**src/rtl/invader_grid_renderer_pkg.sv**
```systemverilog
// Shared constants and types for the invader grid renderer slice.
// Optional feature macro: INVADER_ANIM_EN (two-frame sprite animation).
package invader_pkg;

  localparam int H_VISIBLE   = 640;
  localparam int V_VISIBLE   = 480;
  localparam int CELL_W_LOG2 = 6;
  localparam int CELL_H_LOG2 = 5;
  localparam int SPR_W       = 16;
  localparam int SPR_H       = 8;

  localparam logic [7:0] COLOUR_WHITE = {3'h7, 3'h7, 2'h3};
  localparam logic [7:0] COLOUR_BLACK = 8'h00;

  typedef enum logic [1:0] {
    RIGHT  = 2'd0,
    LEFT   = 2'd1,
    LANDED = 2'd2
  } march_state_t;

endpackage

```
**src/rtl/invader_grid_renderer_if.sv**
```systemverilog
// Video-side bundle of the invader grid renderer: timing-generator inputs,
// alive mask, pixel/sync outputs and the grid state exported to game logic.
// The master side is whoever drives the pixel stream (timing generator / game).
interface invader_grid_renderer_if #(
  parameter int COLS = 8,
  parameter int ROWS = 5
);

  logic                   enable;
  logic [9:0]             hPos;
  logic [9:0]             vPos;
  logic                   hSync_in;
  logic                   vSync_in;
  logic [COLS*ROWS-1:0]   alive;

  logic [2:0]             red;
  logic [2:0]             green;
  logic [1:0]             blue;
  logic                   hSync;
  logic                   vSync;
  logic [9:0]             grid_x;
  logic [9:0]             grid_y;
  logic                   landed;

  modport master (
    output enable, hPos, vPos, hSync_in, vSync_in, alive,
    input  red, green, blue, hSync, vSync, grid_x, grid_y, landed
  );

  modport slave (
    input  enable, hPos, vPos, hSync_in, vSync_in, alive,
    output red, green, blue, hSync, vSync, grid_x, grid_y, landed
  );

endinterface

```
**src/rtl/invader_grid_renderer_sprite_rom.sv**
```systemverilog
// 16x8 invader sprite ROM, one row per lookup, bit 15 is the leftmost texel.
// With INVADER_ANIM_EN defined a second animation frame is selected by anim.
module invader_sprite_rom
  import invader_pkg::*;
(
  input  logic [2:0]       sy,
`ifdef INVADER_ANIM_EN
  input  logic             anim,
`endif
  output logic [SPR_W-1:0] row
);

  logic [SPR_W-1:0] frame0_row;

  // Frame 0 artwork (the only frame when animation is disabled)
  always_comb begin
    case (sy)
      3'd0:    frame0_row = 16'h83C1;
      3'd1:    frame0_row = 16'h1FF8;
      3'd2:    frame0_row = 16'h3FFC;
      3'd3:    frame0_row = 16'h6DB6;
      3'd4:    frame0_row = 16'hFFFF;
      3'd5:    frame0_row = 16'h2664;
      3'd6:    frame0_row = 16'h4812;
      default: frame0_row = 16'h8421;
    endcase
  end

`ifdef INVADER_ANIM_EN
  logic [SPR_W-1:0] frame1_row;

  // Frame 1 artwork, legs and arms in the alternate pose
  always_comb begin
    case (sy)
      3'd0:    frame1_row = 16'h03C0;
      3'd1:    frame1_row = 16'h9FF9;
      3'd2:    frame1_row = 16'hBFFD;
      3'd3:    frame1_row = 16'hEDB7;
      3'd4:    frame1_row = 16'h7FFE;
      3'd5:    frame1_row = 16'h1248;
      3'd6:    frame1_row = 16'h2424;
      default: frame1_row = 16'h4002;
    endcase
  end

  assign row = anim ? frame1_row : frame0_row;
`else
  assign row = frame0_row;
`endif

endmodule

```
**src/rtl/invader_grid_renderer.sv**
```systemverilog
// Invader grid renderer: two-stage pixel pipeline behind the VGA timing
// generator, matching sync delay, per-frame tick detector and march FSM.
// Optional feature macro: INVADER_ANIM_EN (sprite frame toggles each march step).
module invader_grid_renderer
  import invader_pkg::*;
#(
  parameter int COLS         = 8,
  parameter int ROWS         = 5,
  parameter int X_START      = 64,
  parameter int Y_START      = 48,
  parameter int STEP_X       = 8,
  parameter int STEP_Y       = 16,
  parameter int MARCH_FRAMES = 30,
  parameter int LAND_Y       = 440
) (
  input logic                    clk,
  input logic                    reset,
  invader_grid_renderer_if.slave vid
);

  localparam int GRID_W = COLS << CELL_W_LOG2;
  localparam int GRID_H = ROWS << CELL_H_LOG2;
  localparam int IDX_W  = $clog2(COLS * ROWS);

  // Grid / march state
  march_state_t state, state_nxt;
  logic [9:0]   grid_x, grid_x_nxt;
  logic [9:0]   grid_y, grid_y_nxt;
  logic [5:0]   frame_cnt, frame_cnt_nxt;
  logic [9:0]   prev_vpos;
  logic         frame_tick;
`ifdef INVADER_ANIM_EN
  logic         anim, anim_nxt;
`endif

  // Stage 1 combinational geometry and registers
  logic [10:0]  rx, ry;
  logic         in_grid_c, visible_c;
  logic [2:0]   s1_col, s1_row;
  logic [4:0]   s1_sx;
  logic [3:0]   s1_sy;
  logic         s1_in_grid, s1_visible;

  // Stage 2 lookup and output registers
  logic [IDX_W-1:0] alive_idx;
  logic [SPR_W-1:0] sprite_row;
  logic             pix;
  logic [7:0]       rgb;
  logic             hs_d1, hs_d2, vs_d1, vs_d2;

  invader_sprite_rom u_rom (
    .sy   (s1_sy[2:0]),
`ifdef INVADER_ANIM_EN
    .anim (anim),
`endif
    .row  (sprite_row)
  );

  // Offset of the incoming pixel from the grid origin, in 11 bits so sums never wrap
  always_comb begin
    rx        = {1'b0, vid.hPos} - {1'b0, grid_x};
    ry        = {1'b0, vid.vPos} - {1'b0, grid_y};
    in_grid_c = ({1'b0, vid.hPos} >= {1'b0, grid_x}) && (rx < 11'(GRID_W)) &&
                ({1'b0, vid.vPos} >= {1'b0, grid_y}) && (ry < 11'(GRID_H));
    visible_c = (vid.hPos < 10'(H_VISIBLE)) && (vid.vPos < 10'(V_VISIBLE));
  end

  // Texel lookup for the registered cell position; sprite sits doubled at the cell top-left
  always_comb begin
    alive_idx = IDX_W'(s1_row) * IDX_W'(COLS) + IDX_W'(s1_col);
    pix       = s1_in_grid && s1_visible &&
                (s1_sx < 5'(SPR_W)) && (s1_sy < 4'(SPR_H)) &&
                vid.alive[alive_idx] &&
                sprite_row[4'(SPR_W - 1) - s1_sx[3:0]];
  end

  // Pixel pipeline and sync delay line, both advancing one stage per enable
  always_ff @(posedge clk) begin
    if (reset) begin
      s1_col     <= '0;
      s1_row     <= '0;
      s1_sx      <= '0;
      s1_sy      <= '0;
      s1_in_grid <= 1'b0;
      s1_visible <= 1'b0;
      rgb        <= COLOUR_BLACK;
      hs_d1      <= 1'b0;
      hs_d2      <= 1'b0;
      vs_d1      <= 1'b0;
      vs_d2      <= 1'b0;
    end else if (vid.enable) begin
      s1_col     <= rx[8:6];
      s1_row     <= ry[7:5];
      s1_sx      <= rx[5:1];
      s1_sy      <= ry[4:1];
      s1_in_grid <= in_grid_c;
      s1_visible <= visible_c;
      rgb        <= pix ? COLOUR_WHITE : COLOUR_BLACK;
      hs_d1      <= vid.hSync_in;
      hs_d2      <= hs_d1;
      vs_d1      <= vid.vSync_in;
      vs_d2      <= vs_d1;
    end
  end

  // Previous enabled vPos, used to spot the single transition into line 480
  always_ff @(posedge clk) begin
    if (reset) begin
      prev_vpos <= '0;
    end else if (vid.enable) begin
      prev_vpos <= vid.vPos;
    end
  end

  assign frame_tick = vid.enable && (vid.vPos == 10'(V_VISIBLE)) &&
                      (prev_vpos != 10'(V_VISIBLE));

  // March state register; the grid only moves on frame_tick, so never mid-frame
  always_ff @(posedge clk) begin
    if (reset) begin
      state     <= RIGHT;
      grid_x    <= 10'(X_START);
      grid_y    <= 10'(Y_START);
      frame_cnt <= '0;
`ifdef INVADER_ANIM_EN
      anim      <= 1'b0;
`endif
    end else begin
      state     <= state_nxt;
      grid_x    <= grid_x_nxt;
      grid_y    <= grid_y_nxt;
      frame_cnt <= frame_cnt_nxt;
`ifdef INVADER_ANIM_EN
      anim      <= anim_nxt;
`endif
    end
  end

  // Next march step: count frames, then move sideways or descend and reverse
  always_comb begin
    state_nxt     = state;
    grid_x_nxt    = grid_x;
    grid_y_nxt    = grid_y;
    frame_cnt_nxt = frame_cnt;
`ifdef INVADER_ANIM_EN
    anim_nxt      = anim;
`endif
    if (frame_tick) begin
      if (frame_cnt == 6'(MARCH_FRAMES - 1)) begin
        frame_cnt_nxt = '0;
        case (state)
          RIGHT: begin
            if (({1'b0, grid_x} + 11'(GRID_W + STEP_X)) > 11'(H_VISIBLE)) begin
              grid_y_nxt = grid_y + 10'(STEP_Y);
              state_nxt  = LEFT;
            end else begin
              grid_x_nxt = grid_x + 10'(STEP_X);
            end
          end
          LEFT: begin
            if ({1'b0, grid_x} < 11'(STEP_X)) begin
              grid_y_nxt = grid_y + 10'(STEP_Y);
              state_nxt  = RIGHT;
            end else begin
              grid_x_nxt = grid_x - 10'(STEP_X);
            end
          end
          default: ;
        endcase
        if (state != LANDED) begin
`ifdef INVADER_ANIM_EN
          anim_nxt = ~anim;
`endif
          if (({1'b0, grid_y_nxt} + 11'(GRID_H)) >= 11'(LAND_Y)) begin
            state_nxt = LANDED;
          end
        end
      end else begin
        frame_cnt_nxt = frame_cnt + 6'd1;
      end
    end
  end

  assign vid.red    = rgb[7:5];
  assign vid.green  = rgb[4:2];
  assign vid.blue   = rgb[1:0];
  assign vid.hSync  = hs_d2;
  assign vid.vSync  = vs_d2;
  assign vid.grid_x = grid_x;
  assign vid.grid_y = grid_y;
  assign vid.landed = (state == LANDED);

endmodule

```
**src/flat_wrapper.sv**
```systemverilog
// flat-port wrapper written by rule: the top's interface ports become plain ports
module invader_grid_renderer_flat import invader_pkg::*;
#(
  parameter int COLS         = 8,
  parameter int ROWS         = 5,
  parameter int X_START      = 64,
  parameter int Y_START      = 48,
  parameter int STEP_X       = 8,
  parameter int STEP_Y       = 16,
  parameter int MARCH_FRAMES = 30,
  parameter int LAND_Y       = 440
)
  (clk, reset, vid_enable, vid_hPos, vid_vPos, vid_hSync_in, vid_vSync_in, vid_alive, vid_red, vid_green, vid_blue, vid_hSync, vid_vSync, vid_grid_x, vid_grid_y, vid_landed);
  invader_grid_renderer_if #(.COLS(COLS), .ROWS(ROWS)) vid_i ();
  input logic clk;
  input logic reset;
  input wire logic [$bits(vid_i.enable)-1:0] vid_enable;
  input wire logic [$bits(vid_i.hPos)-1:0] vid_hPos;
  input wire logic [$bits(vid_i.vPos)-1:0] vid_vPos;
  input wire logic [$bits(vid_i.hSync_in)-1:0] vid_hSync_in;
  input wire logic [$bits(vid_i.vSync_in)-1:0] vid_vSync_in;
  input wire logic [$bits(vid_i.alive)-1:0] vid_alive;
  output wire logic [$bits(vid_i.red)-1:0] vid_red;
  output wire logic [$bits(vid_i.green)-1:0] vid_green;
  output wire logic [$bits(vid_i.blue)-1:0] vid_blue;
  output wire logic [$bits(vid_i.hSync)-1:0] vid_hSync;
  output wire logic [$bits(vid_i.vSync)-1:0] vid_vSync;
  output wire logic [$bits(vid_i.grid_x)-1:0] vid_grid_x;
  output wire logic [$bits(vid_i.grid_y)-1:0] vid_grid_y;
  output wire logic [$bits(vid_i.landed)-1:0] vid_landed;
  assign vid_i.enable = vid_enable;
  assign vid_i.hPos = vid_hPos;
  assign vid_i.vPos = vid_vPos;
  assign vid_i.hSync_in = vid_hSync_in;
  assign vid_i.vSync_in = vid_vSync_in;
  assign vid_i.alive = vid_alive;
  assign vid_red = vid_i.red;
  assign vid_green = vid_i.green;
  assign vid_blue = vid_i.blue;
  assign vid_hSync = vid_i.hSync;
  assign vid_vSync = vid_i.vSync;
  assign vid_grid_x = vid_i.grid_x;
  assign vid_grid_y = vid_i.grid_y;
  assign vid_landed = vid_i.landed;
  invader_grid_renderer #(.COLS(COLS), .ROWS(ROWS), .X_START(X_START), .Y_START(Y_START), .STEP_X(STEP_X), .STEP_Y(STEP_Y), .MARCH_FRAMES(MARCH_FRAMES), .LAND_Y(LAND_Y)) u_core (.clk(clk), .reset(reset), .vid(vid_i));
endmodule
```
**config.mk**
```make
export PLATFORM = asap7
export DESIGN_NAME = invader_grid_renderer_flat
export DESIGN_NICKNAME = d
export VERILOG_FILES = /design/src/rtl/invader_grid_renderer_pkg.sv /design/src/rtl/invader_grid_renderer_if.sv /design/src/rtl/invader_grid_renderer_sprite_rom.sv /design/src/rtl/invader_grid_renderer.sv /design/src/flat_wrapper.sv
export SDC_FILE = /design/constraint.sdc
export NUM_CORES = 1
export LEC_CHECK = 0
export BUFFER_PORTS_ARGS = -buffer_cell BUFx4_ASAP7_75t_R
export CORE_MARGIN = 1.2
export CORE_UTILIZATION = 40
export CORNER = TC
export DETAILED_ROUTE_END_ITERATION = 6
export GPL_TIMING_DRIVEN = 0
export PLACE_DENSITY_LB_ADDON = 0.1
export SETUP_SLACK_MARGIN = 2.0
export SYNTH_ARGS = -nofsm -noshare
export SYNTH_HDL_FRONTEND = slang
export SYNTH_HIERARCHICAL = 1
export SYNTH_MINIMUM_KEEP_SIZE = 0
export SYNTH_SLANG_ARGS = --single-unit
export TNS_END_PERCENT = 1
```
**constraint.sdc**
```tcl
# times in ps, capacitances in fF
create_clock -name clk -period 630 [get_ports clk]
set_input_delay 31.5 -clock clk [delete_from_list [all_inputs] [get_ports clk]]
set_output_delay 31.5 -clock clk [all_outputs]
set_load 2 [all_outputs]
```
==> key figures <==
Floorplan
  – IO Pins: 96
  – Area of the die: 205 um^2
  – Total core area: 137 um^2
  – Initial Util: 41.4%
  – Die width: 14.3 um
  – Die span in y: 14.3 um
  – Rows: 43

Drt
  – Vias: 4421
  – Starting DRT DRC Count: 104
  – DRC viols: 0
  – DR vias/cell: 6.48
  – Detailed Route WL: 1230 um
  – DRT Pass-1 Iters: 4
  – DRT antenna net count: 0
  – Routed len/inst: 1.80 um

Pwr
  – Static leakage: 66.1 nW
  – Cell Pwr Density: 3110 nW/um^2
  – Pwr Total: 0.215 mW
  – Worst vdd ir: 1.03 mV

Finish
  – Final-stage net count: 664
  – Commonest non-fill, non-tap cell in the layout: BUFx4
  – Commonest cells after routing, fill and taps aside: BUFx4, INVx1, NAND2x1, OA211x2, DFFHQNx1
  – Ant diodes: 0
  – P&R area growth vs syn: 21.9%
  – Share of layout cells above drive strength 1: 47.0%
  – Layout Utilization: 50.4%
  – FILL cells: 751
  – Non-Filler Instances: 682

Critical path
  – Worst-path cell chain: BUFx2, OR2x2, BUFx2, MAJx2, MAJx2, INVx1, FAx1, INVx1, OA22x2, AND5x1, OA211x2, OAI21x1, OAI21x1
  – Cell class contributing the biggest share of worst-path delay: adder cells
  – CP max stage delay: 61 ps
  – Critical Path RT: 679 ps
  – Critical path's slowest cell: FAx1
  – Nature of the critical path endpoint: register
  – Crit path kind: register to register
  – Worst-path maximum fanout: 7
  – CP startpoint kind: register
  – WP buf/inv: 4
  – Critical Path AT: 476 ps

Global route
  – Largest net degree at the start of global routing: 15
  – M2 Use GR: 16.5%
  – Vias in the first global route: 4409
  – GRT Total Usage: 7.34%
  – Grt M3 use: 14.6%
  – Gr ovfl total: 0
  – GR peak layer: M2
  – First-pass GRT wire length: 2020 um
  – M4 usage: 1.50%

Logic synthesis
  – Synth top area cells: DFFHQNx1, OA211x2, NAND2x1
  – Post-synth top area share: 25.7%
  – Mapped cell area: 56.8 um^2
  – #FFs+latches synth: 50
  – Fraction of registers with async set/reset: 0%
  – Area leader, netlist: DFFHQNx1
  – Adder-cell share of the synthesized area: 3.98%
  – Compound-gate portion of the synthesized area: 21.8%
  – Mapped Cells: 496
  – Synthesized area per cell: 0.114 um^2
  – Sequential share of the synthesized area: 25.7%
  – Synth warnings: 34
  – XOR/XNOR Fraction of Synth Area: 7.42%
  – Largest family of logic cells by synthesized area: simple AND/OR/NAND/NOR gates
  – Unique masters post-synth: 37
  – Simple logic cell fraction of the synthesized area: 27.9%
  – Top_reg_cell synth: DFFHQNx1

STA
  – Max-slew violation count: 0
  – Setup Skew: 3.73 ps
  – Setup Viol. Count Final: 0
  – Relative slew slack: 76.4%
  – RSZ-0062 raised after global routing: false
  – Crit path time final: 427 ps
  – Share of the clock period used by the worst path: 67.8%
  – Sum of negative setup slack: 0 ps
  – Setup ws final: 203 ps
  – Fin. Hold Viols: 0
  – Max frequency: 2340 MHz
  – Actual slew at the worst max-slew pin: 75.6 ps

Clocking
  – CTS buffer count: 5
  – Worst-Skew Late Latency: 59 ps
  – Clk sink count: 50
  – CTS root buffer: BUFx4
  – Cts hold-fix bufs: 0
  – Postcts setup bufs: 0
  – Clock Path Buffers: 2
  – Worst-path clk slew: 28 ps
  – H-Tree Depth: 2
  – Post-CTS Resized: 0
  – CTS tree: done

Worst hold path
  – Hold crit path type: input port to register

Outcome
  – Outcome: finished clean

Placement
  – Placed cells: 674
  – Post-DP HPWL: 1020 um
  – Routability Congestion: 0.555
  – Pre-CTS setup slack: 200 ps
  – Input/output buffers: 86

Flow run
  – Max-Cap Viols: 0
[cells by family after synthesis]
kind of cell	count (synthesis)
AOI/OAI and AO/OA	109
xor gates and xnor gates	26
adders and majority gates	15
buffers and inverters	129
DFF	50
other	1
and+or+nand+nor	166
[final cells by class]
cell class | instances | area [um^2] | area share [%]
sequential | 50 | 14.6 | 21.1
buffer | 53 | 4.11 | 5.94
tap | 86 | 2.51 | 3.62
timing repair buffer | 86 | 8.78 | 12.7
multi-input combinational | 316 | 34.7 | 50.2
inverter | 76 | 3.34 | 4.83
clock buffer | 8 | 0.860 | 1.24
tie | 7 | 0.306 | 0.443
[sequential cells by signal, summed over array words and instances (netlist names)]
register,flops
u_core/s1_col,3
u_core/vid.grid_y,6
u_core/s1_visible,1
u_core/vid.grid_x,7
u_core/s1_sx,5
u_core/vid.hSync,1
u_core/s1_in_grid,1
u_core/hs_d1,1
u_core/s1_row,3
u_core/frame_cnt,6
u_core/s1_sy,4
u_core/vs_d1,1
u_core/prev_vpos,7
u_core/state,2
u_core/rgb,1
u_core/vid.vSync,1
[worst register-to-register path: cells and delay by family (launching register included)]
family / cells / stage delay [ps]
compound gates: 4 / 84
simple gates: 2 / 68
flops: 1 / 51
fa+ha+maj: 3 / 120
buf+inv: 4 / 95
[routing by layer]
layer / routed length [um] / part of all wire, %
M5: 80 / 6.5
M2: 503 / 41
M4: 57 / 4.6
M3: 584 / 48
M7: 0 / 0
M6: 0 / 0
[where the power goes]
part | leakage, nW | internal (mW) | total [mW] | switching [mW]
Sequential | 11.1 | 0.0970 | 0.100 | 0.00304
Combinational | 53.9 | 0.0349 | 0.0617 | 0.0267
Clock | 1.01 | 0.0231 | 0.0535 | 0.0304
Total | 66.1 | 0.155 | 0.215 | 0.0601
[cell usage after synthesis, types with 3 or more instances]
| library cell | n |
|---|---|
| AND2x2 | 14 |
| AND3x1 | 20 |
| AND3x4 | 3 |
| AND4x1 | 6 |
| AO21x1 | 16 |
| AO221x1 | 3 |
| AOI211x1 | 4 |
| AOI21x1 | 6 |
| BUFx2 | 48 |
| DFFHQNx1 | 50 |
| FAx1 | 4 |
| INVx1 | 75 |
| MAJx2 | 11 |
| NAND2x1 | 60 |
| NOR2x1 | 8 |
| NOR3x1 | 3 |
| OA211x2 | 54 |
| OA21x2 | 14 |
| OAI21x1 | 9 |
| OR2x2 | 10 |
| OR3x1 | 22 |
| OR4x1 | 12 |
| OR5x1 | 3 |
| XNOR2x1 | 3 |
| XNOR2x2 | 13 |
| XOR2x2 | 10 |
[final timing paths]
path | from | end | slack, ps | cells after the start
min | vid_vPos[9] | u_core/prev_vpos[9] | 2 | 3
max | u_core/vid.grid_y[4] | u_core/s1_in_grid | 203 | 13
max reg2reg | u_core/vid.grid_y[4] | u_core/s1_in_grid | 203 | 13
min reg2reg | u_core/vid.grid_y[9] | u_core/vid.grid_y[9] | 64 | 1
[stage by stage]
stage               hold WS, ps  cell area [um^2]
floorplan                  33.9              57.0
global placement           62.1              68.3
detailed placement         61.9              68.3
CTS                       0.829              69.2
global route             0.0972              69.2
finish                     2.01              69.2
No activity file was read; power rests on OpenSTA's default activity.
